--- config.mk ---
export PLATFORM = ihp-sg13g2
export DESIGN_NAME = tx_frame_arbiter
export DESIGN_NICKNAME = d
export VERILOG_FILES = /design/src/rtl/tx_frame_arbiter.sv
export SDC_FILE = /design/constraint.sdc
export NUM_CORES = 1
export LEC_CHECK = 0
export ABC_AREA = 1
export CAP_MARGIN = 20
export CORE_MARGIN = 22
export CORE_UTILIZATION = 48
export CTS_BUF_LIST = sg13g2_buf_4
export CTS_CLUSTER_DIAMETER = 120
export DETAILED_ROUTE_END_ITERATION = 12
export DONT_BUFFER_PORTS = 1
export GPL_TIMING_DRIVEN = 0
export PLACE_DENSITY_LB_ADDON = 0.05
export SYNTH_ARGS = -nofsm -noshare
export SYNTH_HDL_FRONTEND = slang
export SYNTH_SLANG_ARGS = --single-unit
--- constraint.sdc ---
create_clock -name clk -period 1.99 [get_ports clk]
set_input_delay 0.199 -clock clk [delete_from_list [all_inputs] [get_ports clk]]
set_output_delay 0.199 -clock clk [all_outputs]
set_load 0.03 [all_outputs]
--- src/rtl/tx_frame_arbiter.sv ---
// rtl/tx_frame_arbiter.sv - round-robin arbiter feeding frame headers and payload bytes to a single MAC TX path
module tx_frame_arbiter #(
    parameter int NUM_REQ        = 2,
    parameter int LEN_W          = 11,
    parameter int TIMEOUT_CYCLES = 4096
) (
    input  logic                     clk,
    input  logic                     rst_n,
    input  logic [NUM_REQ-1:0]       req_valid,
    input  logic [NUM_REQ*48-1:0]    req_dest_mac,
    input  logic [NUM_REQ*48-1:0]    req_src_mac,
    input  logic [NUM_REQ*16-1:0]    req_eth_type,
    input  logic [NUM_REQ*LEN_W-1:0] req_len,
    input  logic [NUM_REQ*8-1:0]     req_data,
    input  logic [NUM_REQ-1:0]       req_empty,
    output logic [NUM_REQ-1:0]       req_rd,
    output logic [NUM_REQ-1:0]       grant,
    output logic [47:0]              app_tx_dest_mac,
    output logic [47:0]              app_tx_src_mac,
    output logic [15:0]              app_tx_eth_type,
    output logic                     app_tx_start,
    output logic [7:0]               app_tx_data,
    output logic                     app_tx_data_valid,
    input  logic                     tx_fifo_full,
    input  logic                     tx_done,
    output logic                     busy,
    output logic                     tx_timeout,
    output logic                     len_err
);

    localparam int IDX_W = (NUM_REQ > 1) ? $clog2(NUM_REQ) : 1;
    localparam int TMO_W = (TIMEOUT_CYCLES > 1) ? $clog2(TIMEOUT_CYCLES) : 1;
    localparam logic [TMO_W-1:0] TMO_LAST = TMO_W'(TIMEOUT_CYCLES - 1);

    typedef enum logic [2:0] {
        S_IDLE,
        S_LATCH,
        S_START,
        S_STREAM,
        S_WAIT_DONE
    } state_e;

    state_e             state_q, state_d;
    logic [NUM_REQ-1:0] grant_q, grant_d;
    logic [IDX_W-1:0]   idx_q, idx_d;
    logic [IDX_W-1:0]   last_q, last_d;
    logic [47:0]        dest_q, dest_d;
    logic [47:0]        src_q, src_d;
    logic [15:0]        type_q, type_d;
    logic [LEN_W-1:0]   len_q, len_d;
    logic [LEN_W-1:0]   cnt_q, cnt_d;
    logic [TMO_W-1:0]   tmo_q, tmo_d;

    logic [IDX_W-1:0]   pick;
    logic               pick_vld;

    // Descending scan so the requester nearest after last_q is the final (winning) write.
    always_comb begin : rr_pick
        int               cand;
        logic [IDX_W-1:0] cand_idx;
        pick     = '0;
        pick_vld = 1'b0;
        for (int k = NUM_REQ; k >= 1; k--) begin
            cand = int'(last_q) + k;
            if (cand >= NUM_REQ) begin
                cand = cand - NUM_REQ;
            end
            cand_idx = cand[IDX_W-1:0];
            if (req_valid[cand_idx]) begin
                pick     = cand_idx;
                pick_vld = 1'b1;
            end
        end
    end

    always_ff @(posedge clk or negedge rst_n) begin
        if (!rst_n) begin
            state_q <= S_IDLE;
            grant_q <= '0;
            idx_q   <= '0;
            last_q  <= IDX_W'(NUM_REQ - 1);
            dest_q  <= '0;
            src_q   <= '0;
            type_q  <= '0;
            len_q   <= '0;
            cnt_q   <= '0;
            tmo_q   <= '0;
        end else begin
            state_q <= state_d;
            grant_q <= grant_d;
            idx_q   <= idx_d;
            last_q  <= last_d;
            dest_q  <= dest_d;
            src_q   <= src_d;
            type_q  <= type_d;
            len_q   <= len_d;
            cnt_q   <= cnt_d;
            tmo_q   <= tmo_d;
        end
    end

    always_comb begin
        state_d           = state_q;
        grant_d           = grant_q;
        idx_d             = idx_q;
        last_d            = last_q;
        dest_d            = dest_q;
        src_d             = src_q;
        type_d            = type_q;
        len_d             = len_q;
        cnt_d             = cnt_q;
        tmo_d             = tmo_q;
        req_rd            = '0;
        app_tx_data       = '0;
        app_tx_data_valid = 1'b0;
        app_tx_start      = 1'b0;
        tx_timeout        = 1'b0;
        len_err           = 1'b0;

        case (state_q)
            S_IDLE: begin
                if (pick_vld) begin
                    grant_d = NUM_REQ'(1) << pick;
                    idx_d   = pick;
                    dest_d  = req_dest_mac[pick*48 +: 48];
                    src_d   = req_src_mac[pick*48 +: 48];
                    type_d  = req_eth_type[pick*16 +: 16];
                    len_d   = req_len[pick*LEN_W +: LEN_W];
                    cnt_d   = '0;
                    tmo_d   = '0;
                    state_d = S_LATCH;
                end
            end
            S_LATCH: begin
                if (len_q == '0) begin
                    len_err = 1'b1;
                    grant_d = '0;
                    last_d  = idx_q;
                    state_d = S_IDLE;
                end else begin
                    state_d = S_START;
                end
            end
            S_START: begin
                app_tx_start = 1'b1;
                state_d      = S_STREAM;
            end
            S_STREAM: begin
                if (!tx_fifo_full && !req_empty[idx_q]) begin
                    req_rd            = grant_q;
                    app_tx_data       = req_data[idx_q*8 +: 8];
                    app_tx_data_valid = 1'b1;
                    // Compare against len-1 so the maximum length never needs a wider counter.
                    if (cnt_q == len_q - 1'b1) begin
                        cnt_d   = '0;
                        tmo_d   = '0;
                        state_d = S_WAIT_DONE;
                    end else begin
                        cnt_d = cnt_q + 1'b1;
                    end
                end
            end
            S_WAIT_DONE: begin
                tmo_d = tmo_q + 1'b1;
                if (tx_done) begin
                    grant_d = '0;
                    last_d  = idx_q;
                    tmo_d   = '0;
                    state_d = S_IDLE;
                end else if (tmo_q == TMO_LAST) begin
                    tx_timeout = 1'b1;
                    grant_d    = '0;
                    last_d     = idx_q;
                    tmo_d      = '0;
                    state_d    = S_IDLE;
                end
            end
            default: begin
                state_d = S_IDLE;
            end
        endcase
    end

    assign grant           = grant_q;
    assign app_tx_dest_mac = dest_q;
    assign app_tx_src_mac  = src_q;
    assign app_tx_eth_type = type_q;
    assign busy            = (state_q != S_IDLE);

endmodule

--- ihp-sg13g2_excerpts/config.mk ---
# Some lines of ihp-sg13g2/config.mk
# A value set with ?= is a default, which the design's own settings replace.
export DONT_USE_CELLS += \
sg13g2_lgcp_1 \
sg13g2_sighold \
sg13g2_slgcp_1 \
sg13g2_dfrbp_2
export IO_PLACER_V ?= Metal2
export IO_PLACER_H ?= Metal3
export CORE_MARGIN ?= 17.5
export PLACE_DENSITY ?= 0.65
export MIN_ROUTING_LAYER    ?= Metal2
export MAX_ROUTING_LAYER    ?= Metal5
--- ihp-sg13g2_excerpts/tech.lef ---
# Some lines of ihp-sg13g2/lef/sg13g2_tech.lef
LAYER Metal1
  TYPE ROUTING ;
  DIRECTION HORIZONTAL ;
  PITCH 0.42 ;
  WIDTH 0.16 ;
END Metal1
LAYER Metal2
  TYPE ROUTING ;
  DIRECTION VERTICAL ;
  PITCH 0.48 ;
  WIDTH 0.20 ;
END Metal2
LAYER Metal3
  TYPE ROUTING ;
  DIRECTION HORIZONTAL ;
  PITCH 0.42 ;
  WIDTH 0.20 ;
END Metal3
LAYER Metal4
  TYPE ROUTING ;
  DIRECTION VERTICAL ;
  PITCH 0.48 ;
  WIDTH 0.20 ;
END Metal4
LAYER Metal5
  TYPE ROUTING ;
  DIRECTION HORIZONTAL ;
  PITCH 0.42 ;
  WIDTH 0.20 ;
END Metal5
# Some lines of ihp-sg13g2/lef/sg13g2_stdcell.lef
SITE CoreSite
  CLASS CORE ;
  SIZE 0.48 BY 3.78 ;
END CoreSite
--- ihp-sg13g2_excerpts/setRC.tcl ---
# Some lines of ihp-sg13g2/setRC.tcl
# kohm/um and pF/um, for estimates until the routed wires are extracted.
set_layer_rc -layer Metal2 -resistance 2.53519E-03 -capacitance 1.69121E-04
set_layer_rc -layer Metal3 -resistance 1.54329E-03 -capacitance 1.82832E-04
set_layer_rc -layer Metal4 -resistance 6.31424E-04 -capacitance 1.66454E-04
set_layer_rc -layer Metal5 -resistance 6.84051E-04 -capacitance 8.57431E-05
set_wire_rc -signal -resistance 2.07259E-03 -capacitance 1.73072E-04
set_wire_rc -clock -resistance 2.48603E-03 -capacitance 1.44812E-04
--- ihp-sg13g2_excerpts/cells.lib ---
/* Parts of the Liberty data used for synthesis and timing (excerpt, values as in the source). It
   holds, for a selection of cell families, the type with the most instances after synthesis of run
   1. Some cells of the worst setup path after layout of run 1 are included. Delay tables are given
   for some arcs of that path. Where several tables fit an arc's edges, the slowest sets its delay;
   tables that set no delay on this path are left out. Further tables are examples, with their first
   few index points only. Everything else is left out. */
/* ihp-sg13g2/lib/sg13g2_stdcell_typ_1p20V_25C.lib */
library (sg13g2_stdcell_typ_1p20V_25C) {
  delay_model : table_lookup;
  capacitive_load_unit (1,pf);
  leakage_power_unit : "1pW";
  time_unit : "1ns";
  voltage_unit : "1V";
  input_threshold_pct_fall : 50;
  input_threshold_pct_rise : 50;
  nom_temperature : 25;
  nom_voltage : 1.2;
  output_threshold_pct_fall : 50;
  output_threshold_pct_rise : 50;
  slew_lower_threshold_pct_fall : 20;
  slew_lower_threshold_pct_rise : 20;
  slew_upper_threshold_pct_fall : 80;
  slew_upper_threshold_pct_rise : 80;
  operating_conditions (sg13g2_stdcell_typ_1p20V_25C) {
    process : 1;
    temperature : 25;
    voltage : 1.2;
  }
  power_lut_template (POWER_7x7ds1) {
    variable_1 : input_transition_time;
    variable_2 : total_output_net_capacitance;
  }
  lu_table_template (TIMING_DELAY_7x7ds1) {
    variable_1 : input_net_transition;
    variable_2 : total_output_net_capacitance;
  }
  power_lut_template (passive_POWER_7x1ds1) {
    variable_1 : input_transition_time;
  }
  cell (sg13g2_a21oi_1) {
    area : 9.072;
    cell_leakage_power : 114.477;
    pin (Y) {
      direction : "output";
      function : "!((A1*A2)+B1)";
    }
    pin (A1) {
      direction : "input";
      capacitance : 0.00301392;
    }
    pin (A2) {
      direction : "input";
      capacitance : 0.00304949;
    }
    pin (B1) {
      direction : "input";
      capacitance : 0.00287829;
    }
  }
  cell (sg13g2_a22oi_1) {
    area : 10.8486;
    pin (Y) {
      direction : "output";
      function : "!((A1*A2)+(B1*B2))";
      timing () {
        related_pin : "B1";
        timing_sense : negative_unate;
        timing_type : combinational;
        when : "(A1 * !A2)";
        cell_rise (TIMING_DELAY_7x7ds1) {
          index_1 ("0.0186, 0.0966, 0.174, 0.3294, 0.6408, 1.263, 2.5074");
          index_2 ("0.001, 0.0234, 0.039, 0.0648, 0.108, 0.18, 0.3");
          values ( \
            "0.0570122, 0.189285, 0.279486, 0.428416, 0.677611, 1.09264, 1.78424", \
            "0.0875936, 0.225227, 0.315707, 0.46484, 0.714441, 1.12967, 1.82213", \
            "0.108453, 0.259634, 0.350844, 0.499918, 0.749359, 1.16515, 1.85599", \
            "0.1374, 0.321113, 0.41991, 0.572738, 0.822456, 1.23777, 1.92887", \
            "0.176961, 0.416226, 0.535882, 0.70812, 0.969771, 1.38781, 2.07851", \
            "0.227735, 0.547114, 0.701041, 0.916426, 1.22169, 1.67299, 2.37297", \
            "0.292571, 0.718108, 0.926576, 1.20906, 1.60081, 2.14383, 2.92616" \
          );
        }
      }
    }
    pin (A1) {
      direction : "input";
      capacitance : 0.00310361;
    }
    pin (A2) {
      direction : "input";
      capacitance : 0.00309569;
    }
    pin (B1) {
      direction : "input";
      capacitance : 0.00303787;
    }
    pin (B2) {
      direction : "input";
      capacitance : 0.00301539;
    }
  }
  cell (sg13g2_dfrbpq_1) {
    area : 48.9888;
    cell_leakage_power : 510.516;
    pin (Q) {
      direction : "output";
      function : "IQ";
      timing () {
        related_pin : "CLK";
        timing_sense : non_unate;
        timing_type : rising_edge;
        cell_rise (TIMING_DELAY_7x7ds1) {
          index_1 ("0.0186, 0.0966, 0.174, 0.3294, 0.6408, 1.263, 2.5074");
          index_2 ("0.001, 0.0234, 0.039, 0.0648, 0.108, 0.18, 0.3");
          values ( \
            "0.156312, 0.221556, 0.264872, 0.336742, 0.456284, 0.655461, 0.98727", \
            "0.193883, 0.259702, 0.303134, 0.374646, 0.494267, 0.693571, 1.02603", \
            "0.219552, 0.28525, 0.328671, 0.400172, 0.519756, 0.718981, 1.05283", \
            "0.258003, 0.323679, 0.367198, 0.438686, 0.558207, 0.75734, 1.0894", \
            "0.313349, 0.378983, 0.422406, 0.494019, 0.613563, 0.812697, 1.14462", \
            "0.389671, 0.455303, 0.498808, 0.570266, 0.689911, 0.889149, 1.22102", \
            "0.492522, 0.55849, 0.601935, 0.673454, 0.793027, 0.992345, 1.32417" \
          );
        }
      }
    }
    pin (CLK) {
      direction : "input";
      capacitance : 0.00276968;
      internal_power () {
        rise_power (passive_POWER_7x1ds1) {
          index_1 ("0.0186, 0.0966, 0.174");
          values ( \
            "0.0110468, 0.0106605, 0.0106869" \
          );
        }
      }
    }
    pin (D) {
      direction : "input";
      capacitance : 0.00141962;
    }
    pin (RESET_B) {
      direction : "input";
      capacitance : 0.00508666;
    }
    ff (IQ,IQN) {
      clear : "RESET_B'";
      clocked_on : "CLK";
      next_state : "D";
    }
  }
  cell (sg13g2_inv_1) {
    area : 5.4432;
    cell_leakage_power : 63.0032;
    pin (Y) {
      direction : "output";
      function : "!(A)";
      timing () {
        related_pin : "A";
        timing_sense : negative_unate;
        timing_type : combinational;
        cell_rise (TIMING_DELAY_7x7ds1) {
          index_1 ("0.0186, 0.0966, 0.174, 0.3294, 0.6408, 1.263, 2.5074");
          index_2 ("0.001, 0.0234, 0.039, 0.0648, 0.108, 0.18, 0.3");
          values ( \
            "0.0205647, 0.0848969, 0.128137, 0.199515, 0.318905, 0.518173, 0.849492", \
            "0.0398334, 0.127379, 0.172342, 0.243951, 0.363448, 0.563548, 0.894211", \
            "0.0494593, 0.16103, 0.211237, 0.285953, 0.405855, 0.604919, 0.93662", \
            "0.06145, 0.213087, 0.276414, 0.363301, 0.491278, 0.693125, 1.02497", \
            "0.0755205, 0.288689, 0.374069, 0.487653, 0.64212, 0.86334, 1.20383", \
            "0.0904964, 0.386189, 0.508826, 0.663145, 0.869187, 1.1435, 1.52963", \
            "0.103076, 0.507299, 0.680755, 0.904929, 1.19043, 1.56201, 2.05537" \
          );
        }
      }
    }
    pin (A) {
      direction : "input";
      capacitance : 0.00286745;
    }
  }
  cell (sg13g2_nand2_1) {
    area : 7.2576;
    cell_leakage_power : 81.2456;
    pin (Y) {
      direction : "output";
      function : "!(A*B)";
      internal_power () {
        related_pin : "B";
        rise_power (POWER_7x7ds1) {
          index_1 ("0.0186, 0.0966");
          index_2 ("0.001, 0.0234, 0.039");
          values ( \
            "0.00191815, 0.00206323, 0.00203896", \
            "0.00176814, 0.00192937, 0.00193448" \
          );
        }
      }
    }
    pin (A) {
      direction : "input";
      capacitance : 0.00288593;
    }
    pin (B) {
      direction : "input";
      capacitance : 0.00297812;
    }
  }
}
# [Word-level counts from Yosys, hierarchy flattened]
# Index checks and enable logic that the tools add are counted.
[totals] reg_bits=153 output_inout_bits=129 word_cells=107
[classes] addsub=7 multipliers=2 magnitude_cmp=5 n_eq_ne=11 shift=6 muxes=50 n_reduce_logical=16
[op_table] cell="$shiftx A96 B8 Y48" n=2
[op_table] cell="$mux W12" n=5
[op_table] cell="$pmux W12 S3" n=1
[op_table] cell="$mux W11" n=3
[op_table] cell="$shiftx A32 B6 Y16" n=1
[op_table] cell="$mux W1" n=23
[op_table] cell="$pmux W11 S2" n=1
[op_table] cell="$shiftx A22 B6 Y11" n=1
[op_table] cell="$mux W8" n=2
[op_table] cell="$shiftx A16 B5 Y8" n=1
[op_table] cell="$mux W3" n=5
[op_table] cell="$pmux W3 S5" n=1
[op_table] cell="$mux W2" n=7
[op_table] cell="$add A12 B1 Y12 const B" n=1
[op_table] cell="$eq A12 B12 Y1 const B" n=1
[op_table] cell="$reduce_and A4 Y1" n=3
[op_table] cell="$add A11 B1 Y11 const B" n=1
[op_table] cell="$eq A11 B11 Y1" n=1
[op_table] cell="$logic_not A11 Y1" n=1
[op_table] cell="$sub A11 B1 Y11 const B" n=1
[op_table] cell="$reduce_bool A3 Y1" n=3
[op_table] cell="$ne A2 B2 Y1 const B" n=4
[op_table] cell="$eq A3 B2 Y1 const B" n=2
[op_table] cell="$lt A1 B2 Y1 const B" n=3
[op_table] cell="19 further kinds" n=23

# [Longest topological paths before layout]
# Gate-level depths: netlist of run 1.
[depth] ltp_word=10 mapped_depth=19 depth_no_buf=18

# [Worst setup path after synthesis of run 1]
# Ideal clock, no wire load.
[synth_path] path_type="register to register" startpoint="register state_q[2]" endpoint="register cnt_q[8]" setup_ns=0.123 arrival_ns=1.369 required_time_ns=1.867 path_slack_ns=0.497 stages_incl_launch_ff=14 n_path_buf=1 synth_period_minus_slack_ns=1.493 path_cell_list="dfrbpq_1 > buf_4 > nor3_1 > inv_1 > nand2_1 > nor2b_2 > inv_2 > nor2_1 > nand2_1 > nor2_2 > nand2_1 > nor2_1 > xnor2_1 > nor2_1"
[synth_between] elab_chain_len=3 word_cells_on_any_way=7 classes_between="eq/ne: 3; mux: 1; reduce/logical: 3"
[synth_lines] item="start: declaration" line="43" rtl="state_e state_q, state_d;"
[synth_lines] item="start signal: assignment" line="89" rtl="state_q <= state_d;"
[synth_lines] item="$eq A3 B2 Y1 / $logic_not A3 Y1 (equally long branches)" line="120" rtl="case (state_q)"
[synth_lines] item="$ne A2 B2 Y1 (no line) / $reduce_bool A2 Y1 (equally long branches)"
[synth_lines] item="$reduce_and A3 Y1 (no line)"
[synth_lines] item="end signal: assignment" line="97" rtl="cnt_q <= cnt_d;"
[synth_lines] item="end: declaration" line="51" rtl="logic [LEN_W-1:0] cnt_q, cnt_d;"
# Parallel ways exist; a longest one is shown, timed or not.
# A chain may end at the register's enable or synchronous reset.

# [Final worst setup path of run 1]
[layout_path] startpoint="register last_q" endpoint="register type_q[14], in the netlist app_tx_eth_type[14]"
[layout_between] elab_chain_len=8 word_cells_on_any_way=18 classes_between="add/sub: 4; order compare: 2; shift: 1; mux: 10; reduce/logical: 1"
[layout_lines] item="start: declaration" line="46" rtl="logic [IDX_W-1:0] last_q, last_d;"
[layout_lines] item="start signal: assignment" line="81" rtl="last_q <= IDX_W'(NUM_REQ - 1);"
[layout_lines] item="start signal: assignment" line="92" rtl="last_q <= last_d;"
[layout_lines] item="$add A1 B2 Y3" line="64" rtl="cand = int'(last_q) + k;"
[layout_lines] item="$ge A3 B2 Y1 / $sub A1 B1 Y1 (equally long branches)" line="65, 66"
[layout_lines] item="$mux W1" line="65" rtl="if (cand >= NUM_REQ) begin"
[layout_lines] item="$mux W1 (implied by the code) (2 in a row)" line="69" rtl="if (req_valid[cand_idx]) begin"
[layout_lines] item="$mux W1 (2 in a row)" line="69"
[layout_lines] item="$shiftx A32 B6 Y16 / $reduce_and A2 Y1 (equally long branches)"
[layout_lines] item="end signal: assignment" line="95" rtl="type_q <= type_d;"
[layout_lines] item="end: declaration" line="49" rtl="logic [15:0] type_q, type_d;"
# Parallel ways exist; a longest one is shown, timed or not. The select of a mux whose other input is x is not followed.

# [Cells and area after synthesis of run 1, for the excerpt's cell types]
[synth_cells_by_type] cell="nand2_1" n=192 area_um2=1393.5
[synth_cells_by_type] cell="dfrbpq_1" n=153 area_um2=7495.3
[synth_cells_by_type] cell="inv_1" n=153 area_um2=832.8
[synth_cells_by_type] cell="a21oi_1" n=140 area_um2=1270.1
[synth_cells_by_type] cell="a22oi_1" n=123 area_um2=1334.4
[synth_cells_by_type] cell="other types (22)" n=195 area_um2=1848.9
[synth_cells_by_type] cell="all cells" n=956 area_um2=14174.9

# [Cell delays on the worst setup path of the routed design of run 1]
# Loads are pin plus wire capacitance. Wire resistance can move a delay away from a plain table lookup.
[layout_launch] path_type="register to register" launch_clk_at_ns=0.3860
[layout_path_arcs] cell="dfrbpq_1" arc="CLK -> Q" edge_in_out="rise -> rise" wire_delay_in_ns=0.0000 input_slew_ns=0.0383 fanout=2 load_cap_pF=0.0096 arc_delay_ns=0.1909
[layout_path_arcs] cell="o21ai_1" arc="A1 -> Y" edge_in_out="rise -> fall" wire_delay_in_ns=0.0001 input_slew_ns=0.0485 fanout=1 load_cap_pF=0.0031 arc_delay_ns=0.0659
[layout_path_arcs] cell="buf_1" arc="A -> X" edge_in_out="fall -> fall" wire_delay_in_ns=0.0000 input_slew_ns=0.0409 fanout=8 load_cap_pF=0.0603 arc_delay_ns=0.1992
[layout_path_arcs] cell="inv_1" arc="A -> Y" edge_in_out="fall -> rise" wire_delay_in_ns=0.0013 input_slew_ns=0.1906 fanout=7 load_cap_pF=0.0545 arc_delay_ns=0.2634
[layout_path_arcs] cell="buf_1" arc="A -> X" edge_in_out="rise -> rise" wire_delay_in_ns=0.0003 input_slew_ns=0.2402 fanout=3 load_cap_pF=0.0205 arc_delay_ns=0.1752
[layout_path_arcs] cell="buf_1" arc="A -> X" edge_in_out="rise -> rise" wire_delay_in_ns=0.0002 input_slew_ns=0.0934 fanout=8 load_cap_pF=0.0606 arc_delay_ns=0.2508
[layout_path_arcs] cell="buf_1" arc="A -> X" edge_in_out="rise -> rise" wire_delay_in_ns=0.0010 input_slew_ns=0.2507 fanout=3 load_cap_pF=0.0141 arc_delay_ns=0.1581
[layout_path_arcs] cell="buf_1" arc="A -> X" edge_in_out="rise -> rise" wire_delay_in_ns=0.0003 input_slew_ns=0.0702 fanout=8 load_cap_pF=0.0423 arc_delay_ns=0.1900
[layout_path_arcs] cell="nand2_1" arc="A -> Y" edge_in_out="rise -> fall" wire_delay_in_ns=0.0010 input_slew_ns=0.1775 fanout=1 load_cap_pF=0.0068 arc_delay_ns=0.1016
[layout_path_arcs] cell="a22oi_1" arc="B1 -> Y" edge_in_out="fall -> rise" wire_delay_in_ns=0.0001 input_slew_ns=0.0749 fanout=1 load_cap_pF=0.0074 arc_delay_ns=0.1181
[layout_path_end] arrival_ns=2.1038 required_time_ns=2.2363 path_slack_ns=0.1325

==> results of run 1 <==
[routing by layer]
layer	up-vias	wire length, um	GRT usage, %
Metal1	4012	-	-
Metal2	4076	23500	31.6
Metal3	428	20700	20.5
Metal4	6	3590	1.36
Metal5	-	24	0
[layout make-up]
type	instances	area, sq um	area share [%]
flip-flops and latches	153	7500	38.4
repair buffers	312	4540	23.2
inverters	155	849	4.35
clock buffers	49	711	3.64
plain buffers	57	437	2.24
multi-input cells	591	5460	28.0
clock inverters	7	38.1	0.195
[cell usage after synthesis (all sizes together)]
cell type and n:
nand2 218, inv 155, dfrbpq 153, a21oi 142, a22oi 123, buf 57
nor2 34, nand3 17, xnor2 16, nand2b 10, nor3 9, o21ai 8
nor2b 5, and2 2, nand3b 2, nand4 2, and3 1, and4 1
xor2 1
[worst register-to-register path: stages, from the launching register on]
cell	delay, ns
sg13g2_dfrbpq_1	0.19
sg13g2_o21ai_1	0.07
sg13g2_buf_1	0.20
sg13g2_inv_1	0.26
sg13g2_buf_1	0.18
sg13g2_buf_1	0.25
sg13g2_buf_1	0.16
sg13g2_buf_1	0.19
sg13g2_nand2_1	0.10
sg13g2_a22oi_1	0.12
[report_power, final]
group	switching, W	internal (W)
Combinational	0.00205	0.00147
Sequential	0.00179	0.00598
Clock	0.000798	0.000909
[through the flow]
stage	power, W	setup TNS, ns	instances	util, %
6_report	0.0130	0	1324	67.0
5_1_grt	0.0137	-0.00966	1324	67.0
4_1_cts	0.0128	-0.106	1287	64.9
3_5_place_dp	0.0107	-0.440	1015	50.1
3_3_place_gp	0.0105	0	956	48.6
2_1_floorplan	0.00946	0	956	-
[worst max-delay path by stage]
stage	slack (ns)	endpoint	cells after the start
CTS	-0.03	app_tx_data[3]	7
floorplan	0.50	cnt_q[8]$_DFFE_PN0P_	13
finish	0.13	app_tx_eth_type[14]$_DFFE_PN0P_	9
detailed placement	-0.06	tmo_q[9]$_DFFE_PN0P_	15
global placement	0.17	tmo_q[9]$_DFFE_PN0P_	12
global route	-0.01	app_tx_src_mac[6]$_DFFE_PN0P_	9
[logic make-up after synthesis]
group           Yosys count  synth area share (%)
xor+xnor                 17                  1.74
buf+inv                 212                  9.06
flops                   153                  52.9
simple gates            301                  17.2
compound gates          273                  19.1
[sequential cells by signal, indices dropped and copies added (netlist names)]
name,count
app_tx_src_mac,48
state_q,3
len_q,11
app_tx_dest_mac,48
tmo_q,12
idx_q,1
app_tx_eth_type,16
cnt_q,11
grant,2
last_q,1
[timing repair]
action	CTS	global route
gates resized for setup	5	13
endpoints found under the hold margin	127	40
setup buffers	1	3
pin swaps	1	3
hold buffers	215	34
endpoints found under the setup margin	17	123
==> out/results.env, run 1 <==
OUTCOME='complete, but fails checks'
VIOLATIONS_IN_THE_FINAL_REPORTS='negative hold slack, max-fanout violations'
WL_PER_CELL_UM=36.1
SYNTH_TOP_CELL_BY_AREA='sg13g2_dfrbpq_1'
ROOT_BUFFER='sg13g2_buf_4'
FIN_NETS=1589
FINALSETUPVIOLATIONS=0
TIMING.MAX_SLEW.REL_SLACK_PCT=76.0
CTS.SINK_COUNT=153
REPORT.FINAL.HOLD_VIOL_COUNT=59
LAYOUT_COMMON_CELLS='249 x sg13g2_dlygate4sd3_1, 191 x sg13g2_nand2_1, 159 x sg13g2_inv_1'
SLOWEST_DELAY_NS=0.26
NUM_TAP_CELLS=0
CTS_MAX_PATH_BUFFERS=3
DRC=0
DRTITER0DRC=483
FINALCRITICALPERIOD_NS=1.86
GRT_PASS1_WL_UM=66100
CLKTRANSATPATHREGS_NS=0.04
CORE_AREA_SQ_UM=29100
R2R_SLACK_NS=0.13
YS_SEQ_ELEMENTS=153
CP_DATA_REQUIRED_TIME_NS=2.24
PATH_BUF_INV=6
CTS_BUFFERS=49
WORSTPATHCELLLIST='o21ai_1 > buf_1 > inv_1 > buf_1 > buf_1 > buf_1 > buf_1 > nand2_1 > a22oi_1'
WORST-PATH-MAX-FANOUT=8
PEAKVDDDROP_mV=18.3
STATIC-LEAKAGE-POWER_nW=773
ANTENNA_FOUND_INITIAL=0
PLACED_AREA_SQ_UM=14600
VIAS=8522
WORSTSETUPSTARTPOINT='last_q$_DFFE_PN1P_'
CTS_MAX_LEVEL=5
TIMING.FINAL.WS_SETUP_NS=0.133
BUFFER_PORTS.INSERTED=0
DRTPASS1ITERATIONS=5
FINAL.SETUP_SKEW_NS=0.0119
START_UTIL_PCT=48.6
DRV_FANOUT=1
PIN_COUNT_OF_THE_BIGGEST_NET_ENTERING_GLOBAL_ROUTING=152
DIE-AREA_SQ_UM=46600
FINAL-MAX-SLEW-VIOLATION-COUNT=0
WORST_R2R_PATH_DEPTH=9
IO_PINS=399
CLOCK_TREE_FROM_TRITONCTS='built'
SYNTHESIZED_AREA_SQ_UM=14200
NUM_ANTENNA_CELLS=0
FMAX_GHz=0.538
ROUTE.DETAILED.VIAS_PER_INST=6.44
FIN_HOLD_WS_NS=-0.0601
GRT.OVERFLOW.TOTAL=0
SHARE_OF_POST_ROUTE_CELLS_WITH_DRIVE_STRENGTH_ABOVE_1_PCT=8.38
PWR_DENSITY_CELL_nW_PER_UM2=665
SYN-INSTANCE-COUNT=956
FINALWIRELENGTH_UM=47800
FP.DIEW_UM=216
SYNTH.YOSYS.WARNINGS=1
R2R_END='app_tx_eth_type[14]$_DFFE_PN0P_'
PLACE_HPWL_UM=33800
MAX-CAP-VIOLATIONS=0
SEQ_AREA_FRAC_SYNTH_PCT=52.9
TIMING_WORST_SETUP_PATH_TYPE='reg2reg'
NETLIST.AREA_LEADER.SHARE_PCT=52.9
FINAL.PERIOD_UTILIZATION_PCT=93.3
WORSTREG2REGSTART='last_q$_DFFE_PN1P_'
TOP_AREA_CELLS_IN_THE_SYNTHESIZED_NETLIST='sg13g2_dfrbpq_1 53%, sg13g2_nand2_1 9.8%, sg13g2_a22oi_1 9.4%, sg13g2_a21oi_1 9.0%, sg13g2_inv_1 5.9%'
GRT_PASS1_VIAS=8455
SYNTHESIS.NETS=1226
TIMING.CRITICAL_PATH.SLOWEST_STAGE_CELL='sg13g2_inv_1'
GLOBALROUTETOTALUTIL_PCT=13.0
TIMING_WORST_SLEW_PIN_VALUE_NS=0.603
NFILLCELLS=1334
CRIT_PATH_END_KIND='register'
SYNTHESIS.AREA_PER_INSTANCE_SQ_UM=14.8
STD_CELL_ROWS=45
LAYOUT.CELLS.MOST_COMMON='sg13g2_dlygate4sd3_1'
SYNTH.LIB_CELLS_USED.DISTINCT=27
PRE_CTS_SLACK_NS=-0.0614
MIN-DELAY-PATH-CLASS='in2async'
SYNTHTOLAYOUTAREAGROWTH_PCT=37.8
GLOBALPLACE.CONGESTION=0.635
CRITICAL_PATH.STARTPOINT_TYPE='register'
WORST_EP_ARRIVAL_TIME_NS=2.10
CRITICAL_PATH.MOST_COMMON_CELL='sg13g2_buf_1'
ANTENNA_LEFT=0
TIMING.CRITICAL_PATH.MAX_DELAY_FAMILY='buffers and inverters'
FINAL_AREA_SQ_UM=19500
DIE-HEIGHT_UM=216
WORST_SKEW_PAIR.LATE_LATENCY_NS=0.39
Note: power is estimated with default switching activity, not from simulation.
==> run 2: changes to the inputs <==
- HOLD_SLACK_MARGIN: not set -> 0.1
==> out/results.env, run 2 (same netlist as run 1, synthesis figures left out) <==
MAX-CAP-VIOLATIONS=0  # unchanged
DIE-HEIGHT_UM=216  # unchanged
DRTPASS1ITERATIONS=4  # -1
FIN_HOLD_WS_NS=0.183  # +0.243 ns
GLOBALROUTETOTALUTIL_PCT=13.1  # +0.068 points
WORST_EP_ARRIVAL_TIME_NS=2.14  # +0.04 ns
FINALCRITICALPERIOD_NS=1.86  # +0.00398 ns
VIOLATIONS_IN_THE_FINAL_REPORTS='max-fanout violations'
GRT.OVERFLOW.TOTAL=0  # unchanged
GLOBALPLACE.CONGESTION=0.635  # unchanged
FP.DIEW_UM=216  # unchanged
LAYOUT_COMMON_CELLS='256 x sg13g2_dlygate4sd3_1, 190 x sg13g2_nand2_1, 158 x sg13g2_inv_1'
TIMING_WORST_SLEW_PIN_VALUE_NS=0.626  # +0.0234 ns
OUTCOME='complete, but fails checks'
FINAL.PERIOD_UTILIZATION_PCT=93.5  # +0.20 points
ANTENNA_FOUND_INITIAL=0  # unchanged
CLOCK_TREE_FROM_TRITONCTS='built'
PIN_COUNT_OF_THE_BIGGEST_NET_ENTERING_GLOBAL_ROUTING=154  # +1.3%
ROUTE.DETAILED.VIAS_PER_INST=6.52  # +1.3%
MIN-DELAY-PATH-CLASS='in2reg'
P_SWITCHING_W=0.00473  # +2.0%
PLACE_HPWL_UM=33800  # unchanged
TIMING.MAX_SLEW.REL_SLACK_PCT=75.0  # -0.93 points
POWER.SHARE.COMBINATIONAL_PCT=27.7  # +0.6 points
FINAL-MAX-SLEW-VIOLATION-COUNT=0  # unchanged
POWER_FRAC_CLOCK_PCT=13.1  # about the same
CTS_MAX_PATH_BUFFERS=3  # unchanged
TOP_LAYER_USED='Metal5'
DRTITER0DRC=585  # +21%
CP_DATA_REQUIRED_TIME_NS=2.26  # +0.02 ns
CORE_AREA_SQ_UM=29100  # unchanged
VIAS=8710  # +2.2%
FMAX_GHz=0.537  # -0.21%
SHARE_OF_POST_ROUTE_CELLS_WITH_DRIVE_STRENGTH_ABOVE_1_PCT=8.61  # +0.22 points
DRV_FANOUT=5  # +4
STATIC-LEAKAGE-POWER_nW=768  # -0.60%
CLKTRANSATPATHREGS_NS=0.04  # about the same
FIN_NETS=1601  # +0.76%
CRITICAL_PATH.STARTPOINT_TYPE='register'
ANTENNA_LEFT=0  # unchanged
SYNTHTOLAYOUTAREAGROWTH_PCT=39.4
CTS_BUFFERS=49  # unchanged
ROOT_BUFFER='sg13g2_buf_4'
WORST_SKEW_PAIR.LATE_LATENCY_NS=0.40  # about the same
FINALWIRELENGTH_UM=49600  # +3.8%
FINALSETUPVIOLATIONS=0  # unchanged
CTS_MAX_LEVEL=5  # unchanged
REPORT.FINAL.HOLD_VIOL_COUNT=0  # -100%
DETAILROUTE.WIRELENGTH.METAL3_UM=21300  # +3.0%
GRT_PASS1_WL_UM=66400  # +0.49%
WL_PER_CELL_UM=37.1  # +2.9%
DIE-AREA_SQ_UM=46600  # unchanged
DRC=0  # unchanged
LAYOUT.CELLS.MOST_COMMON='sg13g2_dlygate4sd3_1'
GRT_PASS1_VIAS=8477  # +0.26%
LAYOUT.CORE_UTILIZATION_PCT=67.8  # +0.78 points
BUFFER_PORTS.INSERTED=0  # unchanged
IO_PINS=399  # unchanged
WORST-PATH-MAX-FANOUT=8  # unchanged
SEQ_POWER_SHARE_PCT=59.3  # -0.5 points
NET_SWITCHING_FRACTION_OF_THE_POWER_PCT=36.0  # +0.38 points
DRT-METAL2-WL_UM=24500  # +4.1%
TIMING_WORST_SETUP_PATH_TYPE='reg2reg'
CRIT_PATH_END_KIND='register'
FINAL.SETUP_SKEW_NS=0.0108  # -0.00105 ns
STD_CELL_ROWS=45  # unchanged
START_UTIL_PCT=48.6  # unchanged
NUM_ANTENNA_CELLS=0  # unchanged
PEAKVDDDROP_mV=18.3  # about the same
WL_METAL4_UM=3740  # +4.3%
NUM_TAP_CELLS=0  # unchanged
PWR_DENSITY_CELL_nW_PER_UM2=664  # -0.20%
CTS.SINK_COUNT=153  # unchanged
INTERNAL_POWER_W=0.00839  # +0.37%
R2R_SLACK_NS=0.13  # about the same
[run 2: layer usage]
layer / up-vias / track usage [%]
Metal5: - / 0
Metal1: 4042 / -
Metal2: 4185 / 32.2
Metal3: 475 / 20.5
Metal4: 8 / 1.08
[run 2: stage by stage]
stage	power [W]	setup WS (ns)	std cells	TNS [ns]	instance area (sq um)
after floorplan	0.00946	0.497	956	0	14200
after global placement	0.0105	0.173	956	0	14200
after detailed placement	0.0107	-0.0614	1015	-0.440	14600
after CTS	0.0128	-0.0298	1287	-0.106	18900
after global routing	0.0138	-0.0336	1336	-0.0567	19800
final	0.0131	0.129	1336	0	19800
[run 2: power groups by stage]
stage / logic (W) / registers [W] / clock network (W)
5_1_grt: 0.00401 / 0.00788 / 0.00188
3_5_place_dp: 0.00294 / 0.00778 / 0
2_1_floorplan: 0.00208 / 0.00738 / 0
6_report: 0.00363 / 0.00778 / 0.00171
3_3_place_gp: 0.00267 / 0.00782 / 0
4_1_cts: 0.00331 / 0.00777 / 0.00172
[run 2: repair_timing]
item | 4_1_cts | 5_1_grt
hold endpoints to repair | 213 | 98
setup buffers | 1 | 6
pin swaps | 1 | 4
resized for setup | 5 | 15
hold buffers | 215 | 43
setup endpoints to repair | 17 | 123
[run 2: area by class of cell]
cell class,instances,area [sq um]
clock buffer,49,711
fill,1301,9380
multi-input combinational,591,5460
clock inverter,7,38.1
timing repair buffer,324,4770
sequential,153,7500
inverter,155,851
buffer,57,437
[run 2: worst paths after layout]
check,startpoint,end,depth (start not counted)
worst max-delay path,len_q[1]$_DFFE_PN0P_,tmo_q[10]$_DFFE_PN0P_,16
worst min-delay path,req_valid[0],cnt_q[0]$_DFFE_PN0P_,5
worst max register to register,len_q[1]$_DFFE_PN0P_,tmo_q[10]$_DFFE_PN0P_,16
worst min register to register,tmo_q[8]$_DFFE_PN0P_,tmo_q[8]$_DFFE_PN0P_,2
max in group asynchronous,rst_n,tmo_q[10]$_DFFE_PN0P_,2
min in group asynchronous,rst_n,app_tx_src_mac[17]$_DFFE_PN0P_,1
[run 2: worst max-delay path, stage by stage, from the launching register on]
cell and delay, ns:
sg13g2_dfrbpq_1 0.21, sg13g2_nor2_2 0.11, sg13g2_nand4_1 0.21, sg13g2_nor3_2 0.16, sg13g2_buf_1 0.10, sg13g2_nand3_1 0.12, sg13g2_nand2_1 0.08, sg13g2_xnor2_1 0.09
sg13g2_nand2_1 0.08, sg13g2_nor2b_2 0.06, sg13g2_nand2_2 0.08, sg13g2_nand2_2 0.06, sg13g2_nand2_2 0.09, sg13g2_buf_8 0.10, sg13g2_buf_4 0.11, sg13g2_nand2_2 0.04
sg13g2_nand2_2 0.04
==> run 3: changes to the inputs <==
- CORE_UTILIZATION: 48 -> 60
==> out/results.env, run 3 (same netlist as run 1, synthesis figures left out) <==
TIMING_WORST_SETUP_PATH_TYPE='reg2reg'
DIE-HEIGHT_UM=198  # -8.4%
PEAKVDDDROP_mV=18.2  # -0.41%
TIMING.MAX_SLEW.REL_SLACK_PCT=79.2  # +4.2 points
START_UTIL_PCT=61.1  # +12 points
ROUTE.DETAILED.VIAS_PER_INST=7.34  # +13%
GLOBALPLACE.CONGESTION=0.677  # +6.6%
SLOWEST_DELAY_NS=0.42  # +0.21 ns
VIOLATIONS_IN_THE_FINAL_REPORTS='max-fanout violations'
HOLDCRITSTARTPOINT='req_valid[0]'
SHARE_OF_POST_ROUTE_CELLS_WITH_DRIVE_STRENGTH_ABOVE_1_PCT=8.78  # +0.17 points
GRT_PASS1_WL_UM=72800  # +9.7%
DETAILROUTE.WIRELENGTH.METAL3_UM=21400  # +0.65%
REPORT.FINAL.HOLD_VIOL_COUNT=0  # unchanged
STATIC-LEAKAGE-POWER_nW=429  # -44%
ANTENNA_FOUND_INITIAL=0  # unchanged
WORST_R2R_PATH_DEPTH=10  # -6
CTS_MAX_PATH_BUFFERS=3  # unchanged
CLKTRANSATPATHREGS_NS=0.04  # about the same
PWR_DENSITY_CELL_nW_PER_UM2=689  # +3.9%
WL_PER_CELL_UM=42.3  # +14%
CLOCK_TREE_FROM_TRITONCTS='built'
HOLD_PATH_CELL_CNT=5  # unchanged
TOP_LAYER_USED='Metal5'
PIN_COUNT_OF_THE_BIGGEST_NET_ENTERING_GLOBAL_ROUTING=154  # unchanged
PATH_BUF_INV=6  # +3
GRT.OVERFLOW.TOTAL=0  # unchanged
DRV_FANOUT=3  # -2
FINAL_AREA_SQ_UM=19700  # -0.37%
DRC=0  # unchanged
LAYOUT.CELLS.MOST_COMMON='sg13g2_dlygate4sd3_1'
BUFFER_PORTS.INSERTED=0  # unchanged
CTS_MAX_LEVEL=5  # unchanged
PLACED_AREA_SQ_UM=14600  # about the same
TIMING_WORST_SLEW_PIN_VALUE_NS=0.520  # -0.106 ns
CTS.SINK_COUNT=153  # unchanged
LAYOUT.CORE_UTILIZATION_PCT=84.8  # +17 points
GRT_SETUP_UNREPAIRED='false'
WORSTHOLDENDPOINT='cnt_q[0]$_DFFE_PN0P_'
FINAL-MAX-SLEW-VIOLATION-COUNT=0  # unchanged
GLOBALROUTETOTALUTIL_PCT=17.1  # +4.0 points
WORST-PATH-MAX-FANOUT=8  # unchanged
GRT_PASS1_VIAS=8776  # +3.5%
FINAL.PERIOD_UTILIZATION_PCT=94.0  # +0.46 points
WORST_EP_ARRIVAL_TIME_NS=2.14  # about the same
STD_CELL_ROWS=40  # -11%
CP_DATA_REQUIRED_TIME_NS=2.26  # about the same
DRT-METAL2-WL_UM=25300  # +3.7%
CTS_BUFFERS=49  # unchanged
CRITICAL_PATH.STARTPOINT_TYPE='register'
WL_METAL4_UM=9270  # +150%
R2R_END='app_tx_src_mac[29]$_DFFE_PN0P_'
CRIT_PATH_END_KIND='register'
DRTPASS1ITERATIONS=5  # +1
NUM_TAP_CELLS=0  # unchanged
CORE_AREA_SQ_UM=23200  # -20%
FMAX_GHz=0.535  # -0.48%
SYNTHTOLAYOUTAREAGROWTH_PCT=38.9
TIMING.CRITICAL_PATH.SLOWEST_STAGE_CELL='sg13g2_dlygate4sd3_1'
OUTCOME='complete, but fails checks'
FIN_NETS=1598  # -0.19%
LAYOUT_COMMON_CELLS='250 x sg13g2_dlygate4sd3_1, 190 x sg13g2_nand2_1, 158 x sg13g2_inv_1'
FINALWIRELENGTH_UM=56400  # +14%
DRTITER0DRC=1246  # +110%
DIE-AREA_SQ_UM=39100  # -16%
TIMING.CRITICAL_PATH.MAX_DELAY_FAMILY='buffers and inverters'
FINALCRITICALPERIOD_NS=1.87  # +0.00907 ns
IO_PINS=399  # unchanged
WORST_SKEW_PAIR.LATE_LATENCY_NS=0.40  # about the same
ROOT_BUFFER='sg13g2_buf_4'
WORSTREG2REGSTART='state_q[2]$_DFFE_PN0P_'
FP.DIEW_UM=198  # -8.4%
R2R_SLACK_NS=0.12  # about the same
MIN-DELAY-PATH-CLASS='in2reg'
VIAS=9790  # +12%
PLACE_HPWL_UM=33400  # -1.1%
MAX-CAP-VIOLATIONS=0  # unchanged
FINALSETUPVIOLATIONS=0  # unchanged
NUM_ANTENNA_CELLS=0  # unchanged
WORSTPATHCELLLIST='buf_4 > nor3_2 > inv_2 > a21oi_1 > inv_1 > buf_1 > buf_1 > a21oi_1 > a22oi_1 > dlygate4sd3_1'
FINAL.SETUP_SKEW_NS=0.0148  # +0.00392 ns
ANTENNA_LEFT=0  # unchanged
run 3: cell count changes in the layout (fill, tap and decap cells not counted):
cell	previous run	this run
sg13g2_nor2_2	9	11
sg13g2_a21oi_1	133	134
sg13g2_nor2_1	25	23
sg13g2_a21oi_2	9	8
sg13g2_dlygate4sd3_1	256	250
sg13g2_buf_1	117	119
sg13g2_buf_2	2	3
run 3: worst max-delay path by stage:
stage                      startpoint                             end  slack (ns)  depth (start not counted)
6_report       state_q[2]$_DFFE_PN0P_  app_tx_src_mac[29]$_DFFE_PN0P_        0.12                         10
5_1_grt        state_q[2]$_DFFE_PN0P_  app_tx_src_mac[29]$_DFFE_PN0P_      0.0005                         10
4_1_cts          tmo_q[1]$_DFFE_PN0P_                      tx_timeout        0.03                         11
3_5_place_dp     len_q[1]$_DFFE_PN0P_            tmo_q[3]$_DFFE_PN0P_       -0.06                         13
3_3_place_gp     len_q[1]$_DFFE_PN0P_            tmo_q[3]$_DFFE_PN0P_        0.20                         12
2_1_floorplan  state_q[2]$_DFFE_PN0P_            cnt_q[8]$_DFFE_PN0P_        0.50                         13
run 3: per-layer routing:
layer | track usage [%] | vias up
Metal5 | 0.0803 | -
Metal4 | 4.24 | 51
Metal3 | 23.6 | 1051
Metal2 | 43.1 | 4663
Metal1 | - | 4025
run 3: power breakdown:
| group | total [W] | switching, W | internal (W) |
|---|---|---|---|
| Combinational | 0.00390 | 0.00243 | 0.00147 |
| Clock | 0.00181 | 0.000901 | 0.000912 |
| Sequential | 0.00786 | 0.00189 | 0.00597 |
| Total | 0.0136 | 0.00522 | 0.00835 |
run 3: final cells by class:
cell class / instances / area, sq um
Clock inverter: 7 / 38.1
Fill cell: 695 / 3530
Timing Repair Buffer: 321 / 4690
Clock buffer: 49 / 711
Multi-Input combinational cell: 591 / 5460
Sequential cell: 153 / 7500
Inverter: 155 / 851
Buffer: 57 / 437
run 3: per-stage QoR:
step	worst slack, ns	power, W	instances	setup TNS [ns]	hold slack (ns)
finish	0.119	0.0136	1333	0	0.189
global route	0.000494	0.0140	1333	0	0.179
CTS	0.0259	0.0127	1286	0	-0.0563
detailed placement	-0.0581	0.0107	1014	-0.405	0.282
global placement	0.197	0.0104	956	0	0.276
floorplan	0.497	0.00946	956	0	0.269
run 3: what timing repair did:
| item | CTS | global route |
|---|---|---|
| pin swaps | 1 | 5 |
| setup buffers | 1 | 9 |
| setup endpoints to repair | 17 | 113 |
| hold buffers | 215 | 37 |
| gates cloned | 0 | 0 |
| resized for setup | 9 | 12 |
| hold endpoints to repair | 252 | 118 |
run 3: tightest hold or removal path, cell delays in order:
cell and delay (ns):
sg13g2_inv_1 0.05, sg13g2_nand3_1 0.08, sg13g2_and2_1 0.09, sg13g2_nand3_1 0.06, sg13g2_a21oi_1 0.06
